`config.mk`:
```
export PLATFORM = asap7
export DESIGN_NAME = muldiv_unit
export DESIGN_NICKNAME = d
export VERILOG_FILES = /design/src/rtl/muldiv_unit.sv
export SDC_FILE = /design/constraint.sdc
export NUM_CORES = 1
export LEC_CHECK = 0
export BUFFER_PORTS_ARGS = -buffer_cell BUFx4_ASAP7_75t_R
export CAP_MARGIN = 0
export CORE_MARGIN = 1.5
export CORE_UTILIZATION = 65
export CORNER = TC
export DETAILED_ROUTE_END_ITERATION = 8
export PLACE_DENSITY_LB_ADDON = 0.05
export SYNTH_ARGS = -nofsm -noshare
export SYNTH_HDL_FRONTEND = slang
export SYNTH_SLANG_ARGS = --single-unit
```
`constraint.sdc`:
```
# times in ps, capacitances in fF
create_clock -name clk -period 1040 [get_ports clk]
set_input_delay 156 -clock clk [delete_from_list [all_inputs] [get_ports clk]]
set_output_delay 156 -clock clk [all_outputs]
set_load 5 [all_outputs]
```
`src/rtl/muldiv_unit.sv`:
```
// Iterative multiply/divide unit with architectural HI/LO registers.
// Radix-2 shift-add multiply and restoring divide, one bit per cycle, with a sign fix-up cycle.
//
// state  | meaning
// S_IDLE | waiting for start; mthi/mtlo writes accepted
// S_CALC | WIDTH iteration cycles on operand magnitudes
// S_FIX  | apply signs / divide-by-zero result, write HI/LO
module muldiv_unit #(
  parameter int               WIDTH   = 32,
  parameter logic [WIDTH-1:0] DIV0_LO = {WIDTH{1'b1}}
) (
  input  logic             clk,
  input  logic             reset,
  input  logic             start,
  input  logic [1:0]       md_op,
  input  logic [WIDTH-1:0] in1,
  input  logic [WIDTH-1:0] in2,
  input  logic             mthi,
  input  logic             mtlo,
  input  logic             rd_hilo,
  input  logic [WIDTH-1:0] wdata,
  output logic [WIDTH-1:0] hi,
  output logic [WIDTH-1:0] lo,
  output logic             busy,
  output logic             done,
  output logic             stall
);

  localparam int CW = (WIDTH > 1) ? $clog2(WIDTH) : 1;

  typedef enum logic [1:0] {S_IDLE, S_CALC, S_FIX} state_t;

  state_t               state_q, state_d;
  logic [CW-1:0]        cnt_q, cnt_d;
  logic [2*WIDTH-1:0]   prod_q, prod_d;
  logic [WIDTH-1:0]     opnd_q, opnd_d;
  logic                 is_div_q, is_div_d;
  logic                 neg_res_q, neg_res_d;
  logic                 neg_rem_q, neg_rem_d;
  logic                 div0_q, div0_d;
  logic [WIDTH-1:0]     hi_q, hi_d;
  logic [WIDTH-1:0]     lo_q, lo_d;
  logic                 busy_q, busy_d;
  logic                 done_q, done_d;

  logic                 op_signed;
  logic [WIDTH-1:0]     mag1, mag2;
  logic [WIDTH:0]       add_sum;
  logic [WIDTH:0]       shifted;
  logic [WIDTH:0]       sub_res;
  logic                 sub_ok;
  logic [2*WIDTH-1:0]   mul_next, div_next, prod_neg;

  assign op_signed = ~md_op[0];
  assign mag1      = (op_signed && in1[WIDTH-1]) ? (~in1 + 1'b1) : in1;
  assign mag2      = (op_signed && in2[WIDTH-1]) ? (~in2 + 1'b1) : in2;

  // Multiply: multiplier sits in the low half and shifts out as the product shifts in.
  assign add_sum  = {1'b0, prod_q[2*WIDTH-1:WIDTH]} + {1'b0, (prod_q[0] ? opnd_q : '0)};
  assign mul_next = {add_sum, prod_q[WIDTH-1:1]};

  // Divide: remainder in the high half, dividend bits shift out of the low half as quotient bits enter.
  assign shifted  = {prod_q[2*WIDTH-1:WIDTH], prod_q[WIDTH-1]};
  assign sub_ok   = shifted >= {1'b0, opnd_q};
  assign sub_res  = shifted - {1'b0, opnd_q};
  assign div_next = sub_ok ? {sub_res[WIDTH-1:0], prod_q[WIDTH-2:0], 1'b1}
                           : {shifted[WIDTH-1:0], prod_q[WIDTH-2:0], 1'b0};

  assign prod_neg = ~prod_q + 1'b1;

  always_comb begin
    state_d   = state_q;
    cnt_d     = cnt_q;
    prod_d    = prod_q;
    opnd_d    = opnd_q;
    is_div_d  = is_div_q;
    neg_res_d = neg_res_q;
    neg_rem_d = neg_rem_q;
    div0_d    = div0_q;
    hi_d      = hi_q;
    lo_d      = lo_q;
    busy_d    = busy_q;
    done_d    = 1'b0;
    case (state_q)
      S_IDLE: begin
        if (start) begin
          is_div_d  = md_op[1];
          neg_res_d = op_signed & (in1[WIDTH-1] ^ in2[WIDTH-1]);
          neg_rem_d = op_signed & in1[WIDTH-1];
          cnt_d     = '0;
          busy_d    = 1'b1;
          opnd_d    = md_op[1] ? mag2 : mag1;
          prod_d    = md_op[1] ? {{WIDTH{1'b0}}, mag1} : {{WIDTH{1'b0}}, mag2};
          if (md_op[1] && (in2 == '0)) begin
            div0_d  = 1'b1;
            prod_d  = {{WIDTH{1'b0}}, in1};
            state_d = S_FIX;
          end else begin
            div0_d  = 1'b0;
            state_d = S_CALC;
          end
        end else begin
          if (mthi) hi_d = wdata;
          if (mtlo) lo_d = wdata;
        end
      end
      S_CALC: begin
        prod_d = is_div_q ? div_next : mul_next;
        cnt_d  = cnt_q + 1'b1;
        if (cnt_q == CW'(WIDTH-1)) state_d = S_FIX;
      end
      S_FIX: begin
        if (div0_q) begin
          hi_d = prod_q[WIDTH-1:0];
          lo_d = DIV0_LO;
        end else if (is_div_q) begin
          lo_d = neg_res_q ? prod_neg[WIDTH-1:0] : prod_q[WIDTH-1:0];
          hi_d = neg_rem_q ? (~prod_q[2*WIDTH-1:WIDTH] + 1'b1) : prod_q[2*WIDTH-1:WIDTH];
        end else begin
          {hi_d, lo_d} = neg_res_q ? prod_neg : prod_q;
        end
        state_d = S_IDLE;
        busy_d  = 1'b0;
        done_d  = 1'b1;
      end
      default: state_d = S_IDLE;
    endcase
  end

  always_ff @(posedge clk) begin
    if (reset) begin
      state_q   <= S_IDLE;
      cnt_q     <= '0;
      prod_q    <= '0;
      opnd_q    <= '0;
      is_div_q  <= 1'b0;
      neg_res_q <= 1'b0;
      neg_rem_q <= 1'b0;
      div0_q    <= 1'b0;
      hi_q      <= '0;
      lo_q      <= '0;
      busy_q    <= 1'b0;
      done_q    <= 1'b0;
    end else begin
      state_q   <= state_d;
      cnt_q     <= cnt_d;
      prod_q    <= prod_d;
      opnd_q    <= opnd_d;
      is_div_q  <= is_div_d;
      neg_res_q <= neg_res_d;
      neg_rem_q <= neg_rem_d;
      div0_q    <= div0_d;
      hi_q      <= hi_d;
      lo_q      <= lo_d;
      busy_q    <= busy_d;
      done_q    <= done_d;
    end
  end

  assign hi    = hi_q;
  assign lo    = lo_q;
  assign busy  = busy_q;
  assign done  = done_q;
  assign stall = busy_q & (start | mthi | mtlo | rd_hilo);

endmodule
```
`asap7_excerpts/config.mk`:
```
# Some lines of asap7/config.mk
# The design's config.mk overrides what is set with ?=.
export DONT_USE_CELLS          = *x1p*_ASAP7* *xp*_ASAP7*
export DONT_USE_CELLS          += SDF* ICG*
export IO_PLACER_H             ?= M4
export IO_PLACER_V             ?= M5
export PLACE_DENSITY ?= 0.60
export MIN_ROUTING_LAYER       ?= M2
export MIN_CLK_ROUTING_LAYER   ?= M4
export MAX_ROUTING_LAYER       ?= M7
```
`asap7_excerpts/tech.lef`:
```
# Some lines of asap7/lef/asap7_tech_1x_201209.lef
LAYER M2
  TYPE ROUTING ;
  DIRECTION HORIZONTAL ;
  WIDTH 0.018 ;
  PITCH 0.045 0.036 ;
END M2
LAYER M3
  TYPE ROUTING ;
  DIRECTION VERTICAL ;
  PITCH 0.036 ;
  WIDTH 0.018 ;
END M3
LAYER M4
  TYPE ROUTING ;
  DIRECTION HORIZONTAL ;
  PITCH 0.048 ;
  WIDTH 0.024 ;
END M4
LAYER M5
  TYPE ROUTING ;
  DIRECTION VERTICAL ;
  PITCH 0.048 ;
  WIDTH 0.024 ;
END M5
LAYER M6
  TYPE ROUTING ;
  DIRECTION HORIZONTAL ;
  PITCH 0.064 ;
  WIDTH 0.032 ;
END M6
LAYER M7
  TYPE ROUTING ;
  DIRECTION VERTICAL ;
  PITCH 0.064 ;
  WIDTH 0.032 ;
  TYPE ROUTING ;
  DIRECTION VERTICAL ;
END M7
# Some lines of asap7/lef/asap7sc7p5t_28_R_1x_220121a.lef
SITE asap7sc7p5t
  CLASS CORE ;
  SIZE 0.054 BY 0.270 ;
END asap7sc7p5t
```
`asap7_excerpts/setRC.tcl`:
```
# Some lines of asap7/setRC.tcl
# kohm/um and fF/um, for estimates until the routed wires are extracted.
set_layer_rc -layer M2 -resistance 4.62311E-02 -capacitance 1.84542E-01
set_layer_rc -layer M3 -resistance 3.63251E-02 -capacitance 1.53955E-01
set_layer_rc -layer M4 -resistance 2.03083E-02 -capacitance 1.89434E-01
set_layer_rc -layer M5 -resistance 1.93005E-02 -capacitance 1.71593E-01
set_layer_rc -layer M6 -resistance 1.18619E-02 -capacitance 1.76146E-01
set_layer_rc -layer M7 -resistance 1.25311E-02 -capacitance 1.47030E-01
set_wire_rc -signal -resistance 3.23151E-02 -capacitance 1.73323E-01
set_wire_rc -clock -resistance 5.13971E-02 -capacitance 1.44549E-01
```
`asap7_excerpts/cells.lib`:
```
/* Excerpt of the cell library that the flow read, with its values unchanged. It holds, for a
   selection of cell families, the type with the most instances after synthesis of run 1. It also
   covers part of the worst setup path after layout of run 1. Delay tables are given for some arcs
   of that path. All files have the units and conditions of the first. Everything else is left out.
   */
/* asap7/lib/NLDM/asap7sc7p5t_AO_RVT_TT_nldm_211120.lib.gz */
library (asap7sc7p5t_AO_RVT_TT_nldm_211120) {
  delay_model : table_lookup;
  capacitive_load_unit (1,ff);
  leakage_power_unit : "1pW";
  time_unit : "1ps";
  voltage_unit : "1V";
  nom_temperature : 25;
  nom_voltage : 0.7;
  operating_conditions (PVT_0P7V_25C) {
    process : 1;
    temperature : 25;
    voltage : 0.7;
  }
  cell (AO21x1_ASAP7_75t_R) {
    area : 0.08748;
    leakage_power () {
      value : 121.333;
    }
    pin (Y) {
      direction : output;
      function : "(A1 * A2) + (B)";
    }
    pin (A1) {
      direction : input;
      capacitance : 0.556025;
    }
    pin (A2) {
      direction : input;
      capacitance : 0.57002;
    }
    pin (B) {
      direction : input;
      capacitance : 0.570737;
    }
  }
}
/* asap7/lib/NLDM/asap7sc7p5t_INVBUF_RVT_TT_nldm_220122.lib.gz */
library (asap7sc7p5t_INVBUF_RVT_TT_nldm_211120) {
  lu_table_template (delay_template_7x7_x1) {
    variable_1 : input_net_transition;
    variable_2 : total_output_net_capacitance;
  }
  cell (BUFx2_ASAP7_75t_R) {
    area : 0.0729;
    leakage_power () {
      value : 136.426;
    }
    pin (Y) {
      direction : output;
      function : "A";
    }
    pin (A) {
      direction : input;
      capacitance : 0.534279;
    }
  }
  cell (INVx1_ASAP7_75t_R) {
    area : 0.04374;
    leakage_power () {
      value : 51.1588;
    }
    pin (Y) {
      direction : output;
      function : "!A";
      timing () {
        related_pin : "A";
        timing_sense : negative_unate;
        timing_type : combinational;
        cell_fall (delay_template_7x7_x1) {
          index_1 ("5, 10, 20, 40, 80, 160, 320");
          index_2 ("0.72, 1.44, 2.88, 5.76, 11.52, 23.04, 46.08");
          values ( \
            "6.00518, 8.39622, 13.0781, 22.4237, 41.1426, 78.379, 153.031", \
            "7.71302, 10.1596, 14.8368, 24.1492, 42.761, 80.0613, 154.617", \
            "10.1061, 13.3743, 18.4017, 27.697, 46.399, 83.5346, 158.105", \
            "13.269, 17.8226, 24.5832, 35.049, 53.655, 90.7296, 165.181", \
            "17.3575, 23.7179, 33.1966, 47.1425, 68.0362, 105.158, 179.514", \
            "22.5185, 31.2389, 44.3655, 63.7283, 92.1292, 134.491, 208.906", \
            "28.6074, 40.4989, 58.5851, 85.3283, 124.678, 182.428, 267.697" \
          );
        }
      }
    }
    pin (A) {
      direction : input;
      capacitance : 0.619928;
    }
  }
}
/* asap7/lib/NLDM/asap7sc7p5t_OA_RVT_TT_nldm_211120.lib.gz */
library (asap7sc7p5t_OA_RVT_TT_nldm_211120) {
  lu_table_template (delay_template_7x7_x1) {
    variable_1 : input_net_transition;
    variable_2 : total_output_net_capacitance;
  }
  cell (OA21x2_ASAP7_75t_R) {
    area : 0.10206;
    pin (Y) {
      direction : output;
      function : "(A1 * B) + (A2 * B)";
      timing () {
        related_pin : "A2";
        timing_sense : positive_unate;
        timing_type : combinational;
        cell_rise (delay_template_7x7_x1) {
          index_1 ("5, 10, 20, 40, 80, 160, 320");
          index_2 ("1.44, 2.88, 5.76, 11.52, 23.04, 46.08, 92.16");
          values ( \
            "20.4887, 24.1613, 30.5242, 42.2934, 65.2524, 110.895, 202.052", \
            "21.9589, 25.6327, 31.9927, 43.7654, 66.7226, 112.372, 203.535", \
            "25.0815, 28.7889, 35.1427, 46.9353, 69.8954, 115.543, 206.698", \
            "30.4579, 34.2161, 40.6171, 52.3912, 75.3931, 120.895, 212.078", \
            "37.5219, 41.3087, 47.7612, 59.6693, 82.7728, 128.479, 219.645", \
            "46.9983, 50.9958, 57.5729, 69.4294, 92.5003, 138.457, 229.699", \
            "59.203, 63.6629, 70.8794, 82.654, 105.725, 151.373, 243.092" \
          );
        }
      }
    }
    pin (A1) {
      direction : input;
      capacitance : 0.554684;
    }
    pin (A2) {
      direction : input;
      capacitance : 0.584891;
    }
    pin (B) {
      direction : input;
      capacitance : 0.572654;
    }
  }
}
/* asap7/lib/NLDM/asap7sc7p5t_SEQ_RVT_TT_nldm_220123.lib */
library (asap7sc7p5t_SEQ_RVT_TT_nldm_220123) {
  cell (DFFHQNx1_ASAP7_75t_R) {
    area : 0.2916;
    leakage_power () {
      value : 229.737;
    }
    pin (QN) {
      direction : output;
      function : "IQN";
    }
    pin (CLK) {
      direction : input;
      capacitance : 0.474736;
    }
    pin (D) {
      direction : input;
      capacitance : 0.558822;
    }
    ff (IQN,IQNN) {
      clocked_on : "CLK";
      next_state : "!D";
    }
  }
}
/* asap7/lib/NLDM/asap7sc7p5t_SIMPLE_RVT_TT_nldm_211120.lib.gz */
library (asap7sc7p5t_SIMPLE_RVT_TT_nldm_211120) {
  cell (XNOR2x2_ASAP7_75t_R) {
    area : 0.16038;
    leakage_power () {
      value : 236.537;
    }
    pin (Y) {
      direction : output;
      function : "(A * B) + (!A * !B)";
    }
    pin (A) {
      direction : input;
      capacitance : 0.972655;
    }
    pin (B) {
      direction : input;
      capacitance : 0.940348;
    }
  }
}
```
* Word level (Yosys, flattened, before mapping)
Cells that the tools add are included.
** Operators by class
- $add $sub $neg :: 7
- $lt $le $gt $ge :: 1
- Eq/ne operators :: 8
- Muxes and demuxes :: 33
- Bitwise operators :: 12
- Reduce and logical (&&, ||, !) cells :: 13
** Operators by type and width (number)
- $mux W32 :: 16
- $mux W64 :: 4
- $pmux W32 S2 :: 2
- $pmux W64 S2 :: 1
- $add A32 B1 Y32 const B :: 3
- $not A32 Y32 :: 3
- $add A64 B1 Y64 const B :: 1
- $not A64 Y64 :: 1
- $add A32 B32 Y33 :: 1
- $ge A33 B32 Y1 :: 1
- $logic_not A32 Y1 :: 1
- $sub A32 B32 Y32 :: 1
- $ne A2 B2 Y1 const B :: 5
- $pmux W5 S2 :: 1
- $reduce_and A2 Y1 :: 4
- $mux W2 :: 3
- $reduce_and A3 Y1 :: 2
- $add A5 B1 Y5 const B :: 1
- $eq A5 B5 Y1 const B :: 1
- $mux W5 :: 1
- $pmux W2 S2 :: 1
- $reduce_bool A2 Y1 :: 2
- $and A1 B1 Y1 :: 3
- $logic_and A1 B1 Y1 :: 3
- 8 further kinds :: 12
** Storage, ports and cells
- Register bits :: 173
- Input port bits :: 104
- Output and inout bits :: 67

* Logic depth before layout (Yosys ltp)
Gate-level depths: netlist of run 1.
- Depth in word-level cells :: 7
- Gate-level depth with buffers :: 16

* Least setup slack after synthesis of run 1
No wires, ideal clock.
- Path kind :: register -> register
- Start :: reg prod_q[0]
- End :: reg prod_q[61]
- Library setup time :: 21.5 ps
- Arrival time :: 586.2 ps
- Data required time :: 1018.5 ps
- Setup slack :: 432.4 ps
- Cell stages (with the launch flop) :: 17
- Path buffers :: 5
- Cell sequence :: DFFHQNx1 -> BUFx2 -> BUFx2 -> BUFx2 -> BUFx2 -> BUFx2 -> OR2x2 -> FAx1 -> OA211x2 -> OR3x1 -> OA211x2 -> OA211x2 -> OR3x1 -> AO21x1 -> XNOR2x2 -> AO221x1 -> OAI21x1
** On the way
- Longest elaborated chain between the ends :: 4
** Ends and longest elaborated chain
- start: declaration :: RTL line 35 : logic [2*WIDTH-1:0] prod_q, prod_d;
- start signal: assignment :: RTL line 147 : prod_q <= prod_d;
- $mux W32 :: RTL line 59 : assign add_sum = {1'b0, prod_q[2*WIDTH-1:WIDTH]} + {1'b0, (prod_q[0] ? opnd_q : '0)};
- $add A32 B32 Y33 :: RTL line 59
- $mux W64 :: RTL line 108 : prod_d = is_div_q ? div_next : mul_next;
- $pmux W64 S2 :: RTL line 84 : case (state_q)
No other way between the ends.
A chain may end at the register's enable or synchronous reset.

* Final worst setup path of run 1
- Start :: reg prod_q[42]
- End :: reg prod_q[44]
** On the way
- Longest elaborated chain between the ends :: 4
- Elaborated cells between the ends (all ways) :: 6
** Ends and longest elaborated chain
- $sub A32 B32 Y32 or $ge A33 B32 Y1 (tied branches) :: RTL line 65, 64
- $mux W64 :: RTL line 66 : assign div_next = sub_ok ? {sub_res[WIDTH-1:0], prod_q[WIDTH-2:0], 1'b1}
- $mux W64 (*) :: RTL line 108
- $pmux W64 S2 (*) :: RTL line 84
Mark *: on every way between the ends. The rest lies on a longest branch, timed or not.

* Cells and area after synthesis of run 1, for the excerpt's cell types
** Cells by type
- AO21x1 :: number 294, total area 25.719 um^2
- BUFx2 :: number 213, total area 15.528 um^2
- XNOR2x2 :: number 196, total area 31.434 um^2
- INVx1 :: number 179, total area 7.829 um^2
- DFFHQNx1 :: number 173, total area 50.447 um^2
- OA21x2 :: number 149, total area 15.207 um^2
- other types (36) :: number 1302, total area 143.190 um^2
- all cells :: number 2506, total area 289.355 um^2

* Cell delays on the worst setup path of the routed design of run 1
With extracted wires. A load is pins plus wire; the timer also models wire resistance, so a delay can differ from the table's value at that load.
** Start of the path
- Path kind :: register -> register
- Clock arrival at the launching flip-flop :: 93.8 ps
** Arcs
- DFFHQNx1 :: timing arc CLK->QN, edge in and out rise->rise, wire delay to the input 0.0 ps, slew at the input 18.3 ps, fanout 15, output load 13.89 fF, cell delay 109.2 ps
- INVx1 :: timing arc A->Y, edge in and out rise->fall, wire delay to the input 2.6 ps, slew at the input 135.7 ps, fanout 10, output load 10.36 fF, cell delay 78.3 ps
- OA211x2 :: timing arc B->Y, edge in and out fall->fall, wire delay to the input 1.7 ps, slew at the input 105.8 ps, fanout 2, output load 1.26 fF, cell delay 68.0 ps
- AO21x1 :: timing arc B->Y, edge in and out fall->fall, wire delay to the input 0.1 ps, slew at the input 17.0 ps, fanout 2, output load 1.48 fF, cell delay 27.0 ps
- OA21x2 :: timing arc A1->Y, edge in and out fall->fall, wire delay to the input 0.2 ps, slew at the input 16.7 ps, fanout 2, output load 1.85 fF, cell delay 27.7 ps
- OA31x2 :: timing arc A1->Y, edge in and out fall->fall, wire delay to the input 0.2 ps, slew at the input 12.9 ps, fanout 2, output load 2.09 fF, cell delay 27.6 ps
- OR3x1 :: timing arc B->Y, edge in and out fall->fall, wire delay to the input 0.1 ps, slew at the input 15.9 ps, fanout 17, output load 14.35 fF, cell delay 76.6 ps
- BUFx3 :: timing arc A->Y, edge in and out fall->fall, wire delay to the input 3.9 ps, slew at the input 109.3 ps, fanout 24, output load 21.84 fF, cell delay 58.8 ps
- AND2x2 :: timing arc A->Y, edge in and out fall->fall, wire delay to the input 4.1 ps, slew at the input 65.2 ps, fanout 1, output load 0.91 fF, cell delay 37.1 ps
- XNOR2x2 :: timing arc B->Y, edge in and out fall->rise, wire delay to the input 0.1 ps, slew at the input 10.2 ps, fanout 1, output load 0.53 fF, cell delay 27.7 ps
- OA211x2 :: timing arc A2->Y, edge in and out rise->rise, wire delay to the input 0.0 ps, slew at the input 11.1 ps, fanout 1, output load 0.62 fF, cell delay 24.9 ps
- OA21x2 :: timing arc A2->Y, edge in and out rise->rise, wire delay to the input 0.0 ps, slew at the input 16.4 ps, fanout 1, output load 0.70 fF, cell delay 22.1 ps
** End of the path
- Arrival time :: 691.7 ps
- Data required time :: 1124.1 ps
- Setup slack :: 432.4 ps

==> results of run 1 <==
## logic make-up after synthesis
kind of cell | share of synthesized area
AO/OA/AOI/OAI | 0.358
AND/OR/NAND/NOR | 0.236
buffers and inverters | 0.0819
XOR/XNOR | 0.139
flip-flops | 0.174
adder cells (fa/ha/maj) | 0.0114
## worst paths after layout
path	endpoint	startpoint	cells after the start
setup / recovery	prod_q[44]	prod_q[42]	11
hold / removal	hi[5]	hi[5]	1
setup reg to reg	prod_q[44]	prod_q[42]	11
hold reg to reg	hi[5]	hi[5]	1
## Yosys cell counts (all sizes together), types with 5 or more instances
cell type  number
AO221          36
AND4           49
OR4            13
BUF           216
AOI211         37
OR3            84
AO32           49
AND3          100
XNOR2         196
OA211         170
XOR2           55
OR2            64
NOR2           91
OA222           8
AO31           12
OR5             9
AND2          171
AND5           16
AO21          294
OA21          149
AOI21          40
INV           179
AO22           14
OA22           31
OAI22           9
NAND2         151
OA31            6
MAJ            22
AO211           5
OAI21          39
DFFHQN        173
## flip-flops by register name, summed over array words and instances, names as in the netlist, 2 cells and up
name	flops
lo	32
prod_q	64
opnd_q	32
hi	32
state_q	2
cnt_q	5
## area by class of cell
| cell class | instances | area (µm²) |
|---|---|---|
| Multi-Input combinational cell | 1938 | 215 |
| Sequential cell | 173 | 50.5 |
| Timing Repair Buffer | 185 | 18.7 |
| Inverter | 179 | 7.86 |
| Fill cell | 2411 | 135 |
| Tap cell | 154 | 4.49 |
| Clock inverter | 9 | 1.65 |
| Clock buffer | 22 | 4.59 |
## power by group through the flow
stage                     Sequential (W)  Combinational, W  Clock [W]
after detailed placement        0.000266          0.000366          0
after global placement          0.000265          0.000363          0
after global routing            0.000260          0.000383   0.000192
after CTS                       0.000259          0.000368   0.000186
final                           0.000260          0.000373   0.000186
after floorplan                 0.000238          0.000333          0
## critical path: stages (launching register included)
cell	delay [ps]
DFFHQNx1	109
INVx1	78
OA211x2	68
AO21x1	27
OA21x2	28
OA31x2	28
OR3x1	77
BUFx3	59
AND2x2	37
XNOR2x2	28
OA211x2	25
OA21x2	22
## routing by layer
| layer | vias up | wire, µm | global-route usage | share of wire |
|---|---|---|---|---|
| M1 | 8921 | - | - | - |
| M6 | 0 | 10 | 0 | 0.0012 |
| M5 | 13 | 270 | 0.0391 | 0.031 |
| M2 | 13500 | 2900 | 0.412 | 0.34 |
| M4 | 238 | 1530 | 0.0669 | 0.18 |
| M3 | 2578 | 3920 | 0.322 | 0.45 |
| M7 | - | 0 | 0 | 0 |
## through the flow
stage,power (W),instance area (µm²),utilization,hold slack [ps]
3_3_place_gp,0.000629,297,0.678,60.1
5_1_grt,0.000836,303,0.692,65.0
6_report,0.000818,303,0.692,62.6
4_1_cts,0.000812,303,0.692,61.0
2_1_floorplan,0.000570,289,-,56.4
3_5_place_dp,0.000632,297,0.678,60.6
==> results.yml, run 1 <==
die:
  core_um2: 438
  fp.dieW_um: 24.1
  fp.dieH_um: 24.1
  start_util: 0.661
  io_pins: 171
  die_area_um2: 581
  rows: 77
yosys:
  yosys_warnings: 1
  synth-async-reset-ratio: 0
  ys_seq_area_frac: 0.174
  postSynthAreaPerCell_um2: 0.115
  synthTopCellsByArea: "DFFHQNx1 (17%), XNOR2x2 (11%), AO21x1 (8.9%), OA211x2 (6.9%), BUFx2 (5.4%)"
  yosysUniqueCellTypes: 42
  synth_nets: 2612
  postSynthRegisterBits: 173
  syn_inst: 2506
  synthFlopType: "DFFHQNx1"
  synth_top_area_share: 0.174
  synth_top_cell_by_area: "DFFHQNx1"
  synthesis.area_um2: 289
setup_path:
  arrival_ps: 692
  cp_max_fo: 24
  endpoint_kind: "flop"
  worst_ep_required_time_ps: 1124
  cp-start-kind: "flop"
  crit_type: "reg2reg"
  r2r_slack_ps: 432
finish:
  area_growth_pct: 4.70
  fin_cells: 2660
  layout.nets: 2600
  layout-drive-gt1-share: 0.445
  layout_common_cells: "AO21x1 (293), XNOR2x2 (196), INVx1 (177)"
  layout_commonest_cell: "AO21x1"
  antenna_cells: 0
worst_hold_path:
  holdCritPathClass: "reg2reg"
routing:
  drc_errors: 0
  drtIter0Drc: 802
  first_pass_iters: 6
  drtAntennaViolNets: 0
  vias: 25200
  vias_per_cell: 9.49
  wl_per_cell_um: 3.24
  wl_mm: 8.63
power_and_ir_drop:
  p_clk_frac: 0.227
  p_int_w: 0.000512
  pwr-share-comb: 0.455
  irDropWorstVdd_v: 0.00197
  power_density_mw_per_mm2: 2700
  p_sw_w: 0.000306
  p_leak_nw: 288
  power_frac_seq: 0.317
  switching_share: 0.374
clocking:
  cts_buffer_depth: 2
  root_buffer: "BUFx4"
  path_clk_slew_ps: 18
  cts_tree: "built"
  numCtsBuffers: 17
  cts_resized: 0
  postCtsSetupBuffers: 0
  clock_latency_ps: 95
  htree_num_levels: 4
  cts_hold_buffers: 0
  cts_sinks: 173
placed_design:
  dpl_worst_slack_ps: 354
  dp_cells: 2629
  port_buffers: 170
  hpwlAfterDp_mm: 6.58
  gp_congestion: 0.646
sta:
  fin_ws_ps: 432
  slew_headroom: 0.149
  tns_ps: 0
  hold_viol_final: 0
  worstMarginPinSlew_ps: 272
  fmax_mhz: 1650
  rsz0062_at_grt: "false"
  maxSlewViolCount: 0
  fin_skew_ps: 7.65
  setup_violations: 0
  fin_crit_ps: 608
  finalCritPeriodShare: 0.584
run:
  drv_cap: 0
global_route:
  overflow: 0
  track_usage: 0.171
  first_global_vias: 21100
  grt_max_degree: 70
  grt_first_pass_wirelength_mm: 12.6
run_status:
  status: "finished clean"
(Power assumes the default switching activity.)
==> run 2, diff against run 1 <==
- CORE_UTILIZATION: 65 -> 62
- clock period: 1040 -> 600 ps (I/O delays scaled with it)
==> run 2 against run 1 <==
  * Sequential power is 68% higher
  * Largest cell class unchanged
  * Flip-flop and latch count unchanged
  * Combinational power increased by 80%
  * Maximum frequency grew 15%
==> results.yml, run 2 (synthesis results as in run 1) <==
sta:
  hold_viol_final: 0
  maxSlewViolCount: 0
  tns_ps: 0
  fin_crit_ps: 531
  worstMarginPinSlew_ps: 263
  fin_ws_ps: 69.4
  rsz0062_at_grt: "false"
  setup_violations: 0
  finalCritPeriodShare: 0.884
  fin_skew_ps: 11.2
  fmax_mhz: 1880
  slew_headroom: 0.177
clocking:
  clock_latency_ps: 87
  cts_tree: "built"
  cts_sinks: 173
  cts_hold_buffers: 0
  path_clk_slew_ps: 15
  htree_num_levels: 4
  cts_resized: 0
  postCtsSetupBuffers: 0
  root_buffer: "BUFx8"
  cts_buffer_depth: 2
  numCtsBuffers: 17
finish:
  regMostFlops: "prod_q"
  layout_commonest_cell: "AO21x1"
  layout-drive-gt1-share: 0.456
  antenna_cells: 0
  layout_common_cells: "AO21x1 (293), XNOR2x2 (196), INVx1 (177)"
  layout.nets: 2648
  largest_reg_flops: 64
  area_growth_pct: 7.36
die:
  die_area_um2: 605
  fp.dieW_um: 24.6
  start_util: 0.630
  core_um2: 460
  io_pins: 171
  fp.dieH_um: 24.6
  rows: 79
power_and_ir_drop:
  irDropWorstVdd_v: 0.00413
  switching_share: 0.362
  power_density_mw_per_mm2: 4950
  p_sw_w: 0.000557
  p_int_w: 0.000981
  pwr-share-comb: 0.437
  finalPower_w: 0.00154
  p_clk_frac: 0.279
  power_frac_seq: 0.284
  p_leak_nw: 301
run_status:
  status: "finished clean"
setup_path:
  arrival_ps: 603
  endpoint: "prod_q[57]"
  r2r_start: "prod_q[0]"
  crit_type: "reg2reg"
  crit-reg2reg-capture: "prod_q[57]"
  cp-start-kind: "flop"
  worstRegToRegCells: 11
  endpoint_kind: "flop"
  worstSetupStartpoint: "prod_q[0]"
  cp_max_fo: 29
  worst_ep_required_time_ps: 672
  r2r_slack_ps: 69
routing:
  wl_mm: 8.86
  vias_per_cell: 9.36
  vias: 25400
  drtIter0Drc: 778
  wl_per_cell_um: 3.27
  first_pass_iters: 4
  drtAntennaViolNets: 0
  drc_errors: 0
global_route:
  track_usage: 0.169
  grt_max_degree: 89
  first_global_vias: 21000
  overflow: 0
  grt_first_pass_wirelength_mm: 12.9
placed_design:
  gp_congestion: 0.653
  hpwlAfterDp_mm: 6.79
  port_buffers: 170
  dpl_worst_slack_ps: 29.8
worst_hold_path:
  holdCritPathClass: "in2reg"
run:
  drv_cap: 0
run 2: changes by cell type in the layout (fill, tap and decap cells not counted), sizes merged:
cell | before | now
CKINVDC | 3 | 7
INV | 185 | 181
BUF | 207 | 256
run 2: power groups by stage:
stage / combinational [W] / clock, W / sequential, W
finish: 0.000672 / 0.000429 / 0.000438
global route: 0.000691 / 0.000441 / 0.000438
CTS: 0.000662 / 0.000429 / 0.000436
detailed placement: 0.000660 / 0 / 0.000446
global placement: 0.000656 / 0 / 0.000445
floorplan: 0.000576 / 0 / 0.000412
run 2: area by class of cell:
class                           count  area, µm²
Clock buffer                       23       6.87
Clock inverter                      9       2.51
Fill cell                        2576        149
Inverter                          179       7.86
Multi-Input combinational cell   1938        215
Sequential cell                   173       50.5
Tap cell                          158       4.61
Timing Repair Buffer              233       23.1
run 2: worst min path at each step:
stage               startpoint    endpoint  slack (ps)  cells past startpoint
floorplan                hi[5]       hi[5]          56                      1
global placement        lo[31]      lo[31]          58                      1
detailed placement  opnd_q[15]  opnd_q[15]          60                      1
CTS                      reset      lo[31]          43                      2
global route             reset      lo[31]          44                      2
finish                   reset      lo[31]          46                      2
run 2: critical path: stages (launching register included):
cell and delay (ps):
DFFHQNx2 80, BUFx3 56, NOR2x1 31, XNOR2x2 45, AO32x1 37, AO32x1 38
OA211x2 42, OR3x1 45, NAND3x1 28, AOI211x1 22, AO221x1 37, OA211x2 32
run 2: layer usage:
| metal | track usage | routed length (µm) | vias up |
|---|---|---|---|
| M3 | 0.320 | 4050 | 2496 |
| M2 | 0.416 | 3150 | 13700 |
| M5 | 0.0263 | 168 | 0 |
| M6 | 0 | 0 | 0 |
| M4 | 0.0646 | 1500 | 180 |
| M7 | 0 | 0 | - |
| M1 | - | - | 9018 |
run 2: through the flow:
step	cell area [µm²]	hold WS (ps)	cells	util
after global placement	301	58.3	2681	0.656
after global routing	311	44.4	2713	0.676
after detailed placement	301	59.7	2681	0.656
final	311	46.3	2713	0.676
after CTS	311	42.5	2713	0.676
after floorplan	289	56.4	2506	-
